`src/rtl/fadr_unit.sv`:
```
// fadr_unit: FSR-based file-address generator (direct/indirect, FSR auto-modify, valid/ready output stage).
// Optional bounds flag via FADR_BOUND_CHECK_EN. Rev 1.0
`default_nettype none

module fadr_unit #(
   parameter int DIRECT_W   = 5,
   parameter int ADDR_W     = 7,
   parameter int FSR_W      = 8,
   parameter int FILE_DEPTH = 80
) (
   input  logic                clk,
   input  logic                rst_n,
   input  logic                req_valid,
   output logic                req_ready,
   input  logic [DIRECT_W-1:0] req_inst,
   input  logic [1:0]          req_mode,
   input  logic                fsr_we,
   input  logic [FSR_W-1:0]    fsr_wdata,
   output logic [FSR_W-1:0]    fsr_q,
   output logic                fa_valid,
   input  logic                fa_ready,
   output logic [ADDR_W-1:0]   fa_addr,
   output logic                fa_ind,
   output logic                fa_null,
   output logic                fa_oob
);

   localparam logic [0:0] S_EMPTY = 1'b0;
   localparam logic [0:0] S_FULL  = 1'b1;

   localparam logic [1:0] MODE_PLAIN    = 2'b00;
   localparam logic [1:0] MODE_POST_INC = 2'b01;
   localparam logic [1:0] MODE_POST_DEC = 2'b10;
   localparam logic [1:0] MODE_PRE_INC  = 2'b11;

   localparam logic [FSR_W-1:0]  C_FSR_ONE  = {{(FSR_W-1){1'b0}}, 1'b1};
   localparam logic [ADDR_W-1:0] C_ADDR_ONE = {{(ADDR_W-1){1'b0}}, 1'b1};

   if ((ADDR_W < DIRECT_W) || (FSR_W < ADDR_W) || (FILE_DEPTH < 1)) begin : g_param_err
      $error("fadr_unit: illegal parameter combination");
   end

   logic [0:0]          r_state;
   logic [FSR_W-1:0]    r_fsr;
   logic [ADDR_W-1:0]   r_addr;
   logic                r_ind;
   logic                r_null;

   logic                w_accept;
   logic                w_indirect;
   logic [ADDR_W-1:0]   w_dir_addr;
   logic [ADDR_W-1:0]   w_ind_addr;
   logic [ADDR_W-1:0]   w_addr_next;
   logic [FSR_W-1:0]    w_fsr_next;

   assign fa_valid   = (r_state == S_FULL);
   assign req_ready  = !fa_valid || fa_ready;
   assign w_accept   = req_valid && req_ready;
   assign w_indirect = (req_inst == '0);

   // Direct addressing keeps the FSR bank bits above the instruction field.
   if (ADDR_W > DIRECT_W) begin : g_bank
      assign w_dir_addr = {r_fsr[ADDR_W-1:DIRECT_W], req_inst};
   end else begin : g_nobank
      assign w_dir_addr = req_inst;
   end

   // Truncated pre-increment equals the low bits of the full-width increment.
   assign w_ind_addr  = (req_mode == MODE_PRE_INC) ? (r_fsr[ADDR_W-1:0] + C_ADDR_ONE)
                                                   : r_fsr[ADDR_W-1:0];
   assign w_addr_next = w_indirect ? w_ind_addr : w_dir_addr;

   always_comb begin
      w_fsr_next = r_fsr;
      if (fsr_we) begin
         w_fsr_next = fsr_wdata;
      end else if (w_accept && w_indirect) begin
         case (req_mode)
            MODE_POST_INC, MODE_PRE_INC: w_fsr_next = r_fsr + C_FSR_ONE;
            MODE_POST_DEC:               w_fsr_next = r_fsr - C_FSR_ONE;
            MODE_PLAIN:                  w_fsr_next = r_fsr;
            default:                     w_fsr_next = r_fsr;
         endcase
      end
   end

   always_ff @(posedge clk or negedge rst_n) begin
      if (!rst_n) begin
         r_state <= S_EMPTY;
         r_fsr   <= '0;
         r_addr  <= '0;
         r_ind   <= 1'b0;
         r_null  <= 1'b0;
      end else begin
         r_fsr <= w_fsr_next;
         if (w_accept) begin
            r_state <= S_FULL;
            r_addr  <= w_addr_next;
            r_ind   <= w_indirect;
            r_null  <= w_indirect && (w_addr_next == '0);
         end else if (fa_ready) begin
            r_state <= S_EMPTY;
         end
      end
   end

`ifdef FADR_BOUND_CHECK_EN
   logic r_oob;

   always_ff @(posedge clk or negedge rst_n) begin
      if (!rst_n) begin
         r_oob <= 1'b0;
      end else if (w_accept) begin
         r_oob <= (32'(w_addr_next) >= 32'(FILE_DEPTH));
      end
   end

   assign fa_oob = r_oob;
`else
   assign fa_oob = 1'b0;
`endif

   assign fsr_q   = r_fsr;
   assign fa_addr = r_addr;
   assign fa_ind  = r_ind;
   assign fa_null = r_null;

endmodule

`default_nettype wire
```
`config.mk`:
```
export PLATFORM = ihp-sg13g2
export DESIGN_NAME = fadr_unit
export DESIGN_NICKNAME = d
export VERILOG_FILES = /design/src/rtl/fadr_unit.sv
export SDC_FILE = /design/constraint.sdc
export NUM_CORES = 1
export LEC_CHECK = 0
export BUFFER_PORTS_ARGS = -buffer_cell sg13g2_buf_4
export CAP_MARGIN = 5
export CORE_UTILIZATION = 56
export DETAILED_ROUTE_END_ITERATION = 12
export GPL_ROUTABILITY_DRIVEN = 0
export PLACE_DENSITY = 0.82
export SLEW_MARGIN = 15
export SYNTH_ARGS = -nofsm -noshare
export SYNTH_HDL_FRONTEND = slang
export SYNTH_SLANG_ARGS = --single-unit
```
`constraint.sdc`:
```
create_clock -name clk -period 2.5 [get_ports clk]
set_input_delay 0.125 -clock clk [delete_from_list [all_inputs] [get_ports clk]]
set_output_delay 0.125 -clock clk [all_outputs]
set_load 0.05 [all_outputs]
```
==> results of run 1 <==
[kinds of logic after synthesis]
kind of cell    Yosys count  synth area share [%]
buf+inv                  12                  11.0
xor+xnor                 16                  10.3
flops                    18                  39.3
other cells               1                 0.323
mux                       4                  3.23
compound gates           24                  10.1
simple gates             59                  25.7
[cells in the mapped netlist]
cell type / count / area share (%)
a21oi_1: 7 / 2.8
a22oi_1: 5 / 2.4
and2_1: 2 / 0.81
and3_1: 2 / 1.1
and4_1: 3 / 1.9
and4_2: 1 / 0.73
buf_1: 4 / 1.3
buf_16: 3 / 6.1
buf_4: 2 / 1.3
buf_8: 2 / 2.1
dfrbpq_1: 18 / 39
inv_1: 1 / 0.24
mux2_1: 4 / 3.2
nand2_1: 17 / 5.5
nand2_2: 2 / 0.97
nand2b_1: 3 / 1.2
nand2b_2: 1 / 0.65
nand3_1: 2 / 0.81
nand3b_1: 2 / 1.1
nand4_1: 1 / 0.49
nor2_1: 7 / 2.3
nor3_1: 9 / 3.6
nor4_1: 3 / 1.5
nor4_2: 2 / 1.9
o21ai_1: 12 / 4.9
or2_1: 1 / 0.40
or4_1: 1 / 0.65
tielo: 1 / 0.32
xnor2_1: 11 / 7.1
xor2_1: 5 / 3.2
[layout make-up]
| type | count | area, sq um | area share, % |
|---|---|---|---|
| tie cells | 1 | 7.26 | 0.268 |
| flip-flops and latches | 18 | 882 | 32.6 |
| repair buffers | 51 | 646 | 23.9 |
| multi-input cells | 103 | 1110 | 41.0 |
| clock buffers | 5 | 45.4 | 1.68 |
| clock inverters | 2 | 10.9 | 0.402 |
| inverters | 1 | 5.44 | 0.201 |
[path summary, 6_finish.rpt]
check	slack, ps	end
setup / recovery	1110	fa_null
hold reg to reg	290	fa_addr[3]
setup reg to reg	1110	fa_null
max in group asynchronous	2100	fsr_q[0]
hold / removal	90	fsr_q[1]
min in group asynchronous	110	fa_ind
[stage by stage]
| stage | cells | hold WS (ps) | power [mW] |
|---|---|---|---|
| 6_report | 181 | 90.1 | 0.714 |
| 5_1_grt | 181 | 70.2 | 0.744 |
| 4_1_cts | 181 | 86.0 | 0.717 |
| 3_5_place_dp | 174 | 280 | 0.615 |
| 3_3_place_gp | 174 | 275 | 0.609 |
| 2_1_floorplan | 134 | 221 | 0.561 |
[state kept, by name, summed over array words and instances (netlist names)]
signal and count:
fa_null 1, fa_addr 7, fsr_q 8, fa_valid 1
fa_ind 1
[per-layer routing]
layer	part of all wire, %	vias up	routed length (um)	track usage [%]
Metal5	0	-	0	0
Metal4	6.7	0	292	0.156
Metal2	52	491	2290	19.7
Metal3	41	50	1790	9.52
Metal1	-	571	-	-
[where the power goes]
part / switching (mW) / internal (mW) / total [mW]
sequential: 0.0165 / 0.416 / 0.433
combinational: 0.104 / 0.0717 / 0.176
clock: 0.0626 / 0.0421 / 0.105
total: 0.184 / 0.530 / 0.714
[tightest hold or removal path, stage by stage]
cell and delay (ps):
buf_4 60, nand2_1 30, o21ai_1 40
==> flow_summary.ini, run 1 <==
[status]
status = finished, final reports clean

[finish]
fin_area_sq_um = 2710
layout_commonest_cell = buf_4
fillers = 180
nNetsFinal = 201
drive_gt1_share_pct = 27.1
syn_to_final_growth_pct = 20.5
postLayoutCoreUtil_pct = 71.1
diodes = 0
layout_common_cells = 38 x buf_4, 18 x dfrbpq_1, 17 x nand2_1, 13 x buf_1, 12 x o21ai_1

[routing]
post-route-drc-count = 0
wl_um = 4370
drtIter0Drc = 123
ant_nets = 0
vias = 1112
drtPass1Iterations = 4
viasPerCell = 6.14
wire_per_inst_um = 24.2

[worst_setup_path]
cp_num_cells = 6
cp_slowest_cell = nand4_1
path_delay_family = simple AND/OR/NAND/NOR gates
path_cells = buf_1, nand4_1, nor4_2, a21oi_1, nor4_1, mux2_1
worstPathArrival_ps = 1460
critPathRequiredTime_ps = 2570
r2r-start = fsr_q[0]
critPathLaunch = fsr_q[0]
max_stage_delay_ps = 250
crit_path_start_kind = register
crit_path_max_fanout = 8
critical_path_class = register to register
ff2ff_path_depth = 6
cp-end-kind = register
crit_buf_inv = 1

[die]
die_area_sq_um = 9660
dieHeight_um = 98.3
initial_core_util_pct = 59.0
io_pins = 40
num_rows = 16
die-width_um = 98.3
design.core.area_sq_um = 3800
nWellTaps = 0

[clocking]
cts_sinks = 18
cts_tree = done
cts_resized = 0
h-tree-depth = 2
cts.reportedPaths.clkPinSlew_ps = 60
cts.hold.buffers_added = 0
cts_setup_buffers = 0
cts_buffer_depth = 2
insertion_delay_ps = 190
cts_root_buffer = buf_2
cts_buffers = 5

[global_routing]
grt_remaining_overflow = 0
grt_pass1_vias = 1111
grt_pass1_wl_um = 7150
grt_use_total_pct = 6.99
grt_max_degree = 9
grt_antenna_before_repair = 0

[timing]
setup_viol = 0
fin_setup_tns_ps = 0
drv_fanout = 0
skew_ps = 5.27
fin_crit_sh_pct = 55.5
finalHoldViolations = 0
rsz0062_at_grt = no
period_minus_slack_ps = 1390
tightest_slew_ps = 287
fmax_ghz = 0.721
relSlewSlack_pct = 88.6
timing.final.ws_setup_ps = 1110
slew_violations = 0

[synthesis]
synth_area_per_cell_sq_um = 16.7
ys_ff_latch = 18
yosys_warnings = 1
ys_types = 30
ys_seq_area_share_pct = 39.3
synthCells = 134
synth_nets = 154
syn_area_sq_um = 2240

[min_path]
hold_start = fsr_wdata[1]
hold_path.class = input port to register
hold_path_depth = 3

[power]
powerDensity_nw_per_um2 = 264
max-vdd-ir-drop_uv = 4980
total_leakage_power_nw = 88.0

[placed_design]
dp_hpwl_um = 3660
placed_cell_area_sq_um = 2650
place_ws_ps = 1180
portBuffers = 38

[flow_run]
cap_violations = 0
Power figures use the tool's default switching activity.
==> inputs of run 2 (changes only) <==
Settings changed: CORE_UTILIZATION 56 to 53, PLACE_DENSITY 0.82 to 0.78.
Clock period 2.5 ns to 1.3 ns, I/O delays scaled along.
==> flow_summary.ini, run 2 (synthesized netlist as in run 1, its figures left out) <==
[placed_design]
dp_hpwl_um = 3370
placed_cell_area_sq_um = 2660
place_ws_ps = 118
dp_cells = 175
portBuffers = 38

[power]
combinationalPowerShare_pct = 24.2
intPower_mw = 1.04
seq_power_share_pct = 60.0
p_switching_mw = 0.361
power_mw = 1.40
total_leakage_power_nw = 91.8
switching_share_pct = 25.8
powerDensity_nw_per_um2 = 499
max-vdd-ir-drop_uv = 4820
clkPwrFrac_pct = 15.8

[global_routing]
grt_max_degree = 9
grt_use_total_pct = 6.39
grt_antenna_before_repair = 0
grt_pass1_wl_um = 6900
grt_pass1_vias = 1109
grt_remaining_overflow = 0

[timing]
fin_setup_tns_ps = 0
tightest_slew_ps = 272
timing.final.ws_setup_ps = 104
finalHoldViolations = 0
period_minus_slack_ps = 1200
relSlewSlack_pct = 89.1
fin_crit_sh_pct = 92.0
rsz0062_at_grt = no
setup_viol = 0
drv_fanout = 0
whs_ps = 24.0
slew_violations = 0
skew_ps = 10.7
fmax_ghz = 0.836

[clocking]
h-tree-depth = 2
cts_buffer_depth = 2
cts.reportedPaths.clkPinSlew_ps = 60
cts_root_buffer = buf_2
cts_resized = 0
cts_tree = done
cts_buffers = 5
insertion_delay_ps = 200
cts_sinks = 18

[flow_run]
cap_violations = 0

[finish]
fin_area_sq_um = 2800
layout_commonest_cell = buf_4
syn_to_final_growth_pct = 24.9
fillers = 179
layout_common_cells = 38 x buf_4, 17 x nand2_1, 17 x buf_1, 16 x dfrbpq_1, 12 x o21ai_1
fin_cells = 189
postLayoutCoreUtil_pct = 71.5
largest_reg_flops = 8
nNetsFinal = 208
drive_gt1_share_pct = 27.0
diodes = 0

[routing]
post-route-drc-count = 0
viasPerCell = 5.76
ant_nets = 0
wire_per_inst_um = 22.2
wl_um = 4200
drtPass1Iterations = 4
vias = 1089
drtIter0Drc = 41

[die]
initial_core_util_pct = 57.3
design.core.area_sq_um = 3920
dieHeight_um = 100
die-width_um = 100
die_area_sq_um = 10000
nWellTaps = 0
io_pins = 40
num_rows = 16

[worst_setup_path]
reg2reg_setup_slack_ps = 100
critical_path_class = register to register
r2r-start = fsr_q[1]
worstPathArrival_ps = 1270
crit_path_start_kind = register
cp-end-kind = register
crit_path_max_fanout = 8
critPathLaunch = fsr_q[1]
critPathRequiredTime_ps = 1380

[status]
status = finished, final reports clean

[min_path]
hold_start = fsr_wdata[1]
hold_path.class = input port to register
[run 2: final timing paths]
check | endpoint | depth (start not counted)
worst min register to register | fa_ind | 2
worst max register to register | fa_null | 5
max in group asynchronous | fa_addr[5] | 2
worst max-delay path | fa_null | 5
min in group asynchronous | fsr_q[2] | 1
worst min-delay path | fsr_q[1] | 3
[run 2: per-layer routing]
| metal | global-route usage [%] | up-vias | routed length [um] | share of wire (%) |
|---|---|---|---|---|
| Metal1 | - | 588 | - | - |
| Metal2 | 16.1 | 485 | 2300 | 55 |
| Metal3 | 10.2 | 16 | 1840 | 44 |
| Metal4 | 0 | 0 | 63 | 1.5 |
| Metal5 | 0 | - | 0 | 0 |
[run 2: cell type report]
cell class                 instances  area, sq um  area share (%)
multi-input combinational        103         1110            39.5
sequential                        18          885            31.6
timing repair buffer              58          733            26.1
clock buffer                       6         52.6            1.88
clock inverter                     2         10.9           0.388
tie                                1         7.26           0.259
inverter                           1         5.44           0.194
[run 2: power by group through the flow]
stage          logic, mW  clock network (mW)  registers (mW)
5_1_grt            0.363               0.250           0.844
3_3_place_gp       0.329                   0           0.848
3_5_place_dp       0.331                   0           0.850
2_1_floorplan      0.153                   0           0.927
6_report           0.339               0.221           0.838
4_1_cts            0.332               0.226           0.838
[run 2: repair_timing]
item,in CTS,in global routing
setup buffers,0,2
endpoints found under the hold margin,0,4
hold buffers,0,4
setup endpoints to repair,0,2
[run 2: worst max-delay path, stage by stage (launching register included)]
cell and delay, ps:
dfrbpq_2 240, nand4_1 240, nor4_2 230, a21oi_1 70, nor4_1 170, mux2_1 130
==> inputs of run 3 (changes only) <==
Settings changed: CORE_MARGIN from default to 35, CORE_UTILIZATION 53 to 48, CTS_CLUSTER_DIAMETER from default to 40, PLACE_DENSITY 0.78 to 0.74.
Clock period 1.3 ns to 1.05 ns, I/O delays scaled along.
==> flow_summary.ini, run 3 (synthesized netlist as in run 1, its figures left out) <==
[die]
nWellTaps = 0
num_rows = 17
io_pins = 40
initial_core_util_pct = 51.2
design.core.area_sq_um = 4380
die-width_um = 138
dieHeight_um = 138
die_area_sq_um = 19100

[min_path]
hold_start = fsr_wdata[6]
hold_path_depth = 3
hold_path.class = input port to register
hold_path_end = fsr_q[6]

[finish]
largest_reg_flops = 8
layout_common_cells = 39 x buf_4, 29 x buf_1, 15 x nand2_1, 12 x o21ai_1, 12 x dfrbpq_1
layout_commonest_cell = buf_4
syn_to_final_growth_pct = 34.5
diodes = 0
fin_cells = 207
nNetsFinal = 226
drive_gt1_share_pct = 35.3
fin_area_sq_um = 3020

[timing]
finalHoldViolations = 0
slew_violations = 0
timing.final.ws_setup_ps = -36.4
setup_viol = 2
fin_crit_sh_pct = 103
period_minus_slack_ps = 1090
tightest_slew_ps = 236
drv_fanout = 0
fmax_ghz = 0.920
relSlewSlack_pct = 90.6
rsz0062_at_grt = yes
skew_ps = 10.8

[status]
violations = setup timing
status = finished, violations left

[worst_setup_path]
critical_path_class = register to register
crit_path_start_kind = register
cp_slowest_cell = dfrbpq_2
crit_path_max_fanout = 7
reg2reg_setup_slack_ps = -40
worstPathArrival_ps = 1170
r2r-end = fa_null
path_cells = buf_8, and4_1, and3_1, xor2_1, nor4_2, mux2_1
r2r-start = fsr_q[0]
max_stage_delay_ps = 240
crit_buf_inv = 1
path_delay_family = simple AND/OR/NAND/NOR gates
critPathRequiredTime_ps = 1130
ff2ff_path_depth = 6
cp-end-kind = register

[global_routing]
grt_antenna_before_repair = 0
grt_use_total_pct = 3.78
grt_pass1_wl_um = 7990
grt_max_degree = 9
grt_remaining_overflow = 0
grt_pass1_vias = 1195

[clocking]
cts_sinks = 18
cts_root_buffer = buf_2
insertion_delay_ps = 200
cts.reportedPaths.clkPinSlew_ps = 70
cts_buffer_depth = 2
cts_buffers = 5
cts_tree = done
h-tree-depth = 2

[power]
max-vdd-ir-drop_uv = 5840
total_leakage_power_nw = 107
powerDensity_nw_per_um2 = 591
power_mw = 1.78

[routing]
drtPass1Iterations = 4
wire_per_inst_um = 26.0
vias = 1220
wl_um = 5380
drtIter0Drc = 47
post-route-drc-count = 0
ant_nets = 0
viasPerCell = 5.89

[placed_design]
dp_hpwl_um = 4370
place_ws_ps = -31.5
portBuffers = 38
placed_cell_area_sq_um = 2810
dp_cells = 189

[flow_run]
cap_violations = 0
run 3: cell count changes in the layout (fill, tap and decap cells not counted), sizes merged:
cell | previous run | this run
buf | 60 | 81
dlygate4sd3 | 4 | 1
run 3: cell type report:
cell class | count | area [sq um]
fill | 217 | 1360
multi-input combinational | 103 | 1160
inverter | 1 | 5.44
sequential | 18 | 893
clock buffer | 6 | 52.6
tie | 1 | 7.26
timing repair buffer | 76 | 887
clock inverter | 2 | 10.9
run 3: through the flow:
step                setup TNS (ps)  utilization (%)  hold slack (ps)
floorplan                     -926                -              148
global placement             -12.7             64.1              218
detailed placement           -31.7             64.1              224
CTS                          -13.0             66.4             4.24
global route                  -277             68.9             2.03
finish                       -40.6             68.9             17.7
run 3: worst max-delay path by stage:
| stage | start | endpoint | slack (ps) | depth (start not counted) |
|---|---|---|---|---|
| floorplan | fsr_q[0] | fa_null | -140 | 6 |
| global route | fsr_q[0] | fa_null | -90 | 6 |
| global placement | fsr_q[0] | fa_null | -10 | 6 |
| detailed placement | fsr_q[0] | fa_null | -30 | 6 |
| CTS | fsr_q[0] | fa_null | -10 | 6 |
| finish | fsr_q[0] | fa_null | -40 | 6 |
run 3: worst register-to-register path, stage delays in order, from the launching register on:
cell and delay (ps):
dfrbpq_2 240, buf_8 90, and4_1 150, and3_1 130, xor2_1 80, nor4_2 150, mux2_1 120
run 3: layer usage:
metal | global-route usage, % | wire (um)
Metal2 | 8.98 | 2600
Metal3 | 6.37 | 2450
Metal4 | 0 | 335
Metal5 | 0 | 0
run 3: what timing repair did:
action	4_1_cts	5_1_grt
endpoints found under the hold margin	0	1
endpoints found under the setup margin	4	7
pin swaps	2	8
resized for setup	5	4
hold buffers	0	1
setup buffers	1	8
run 3: report_power, final:
part	switching (mW)	internal, mW
registers	0.0415	0.998
logic	0.267	0.207
clock network	0.161	0.111
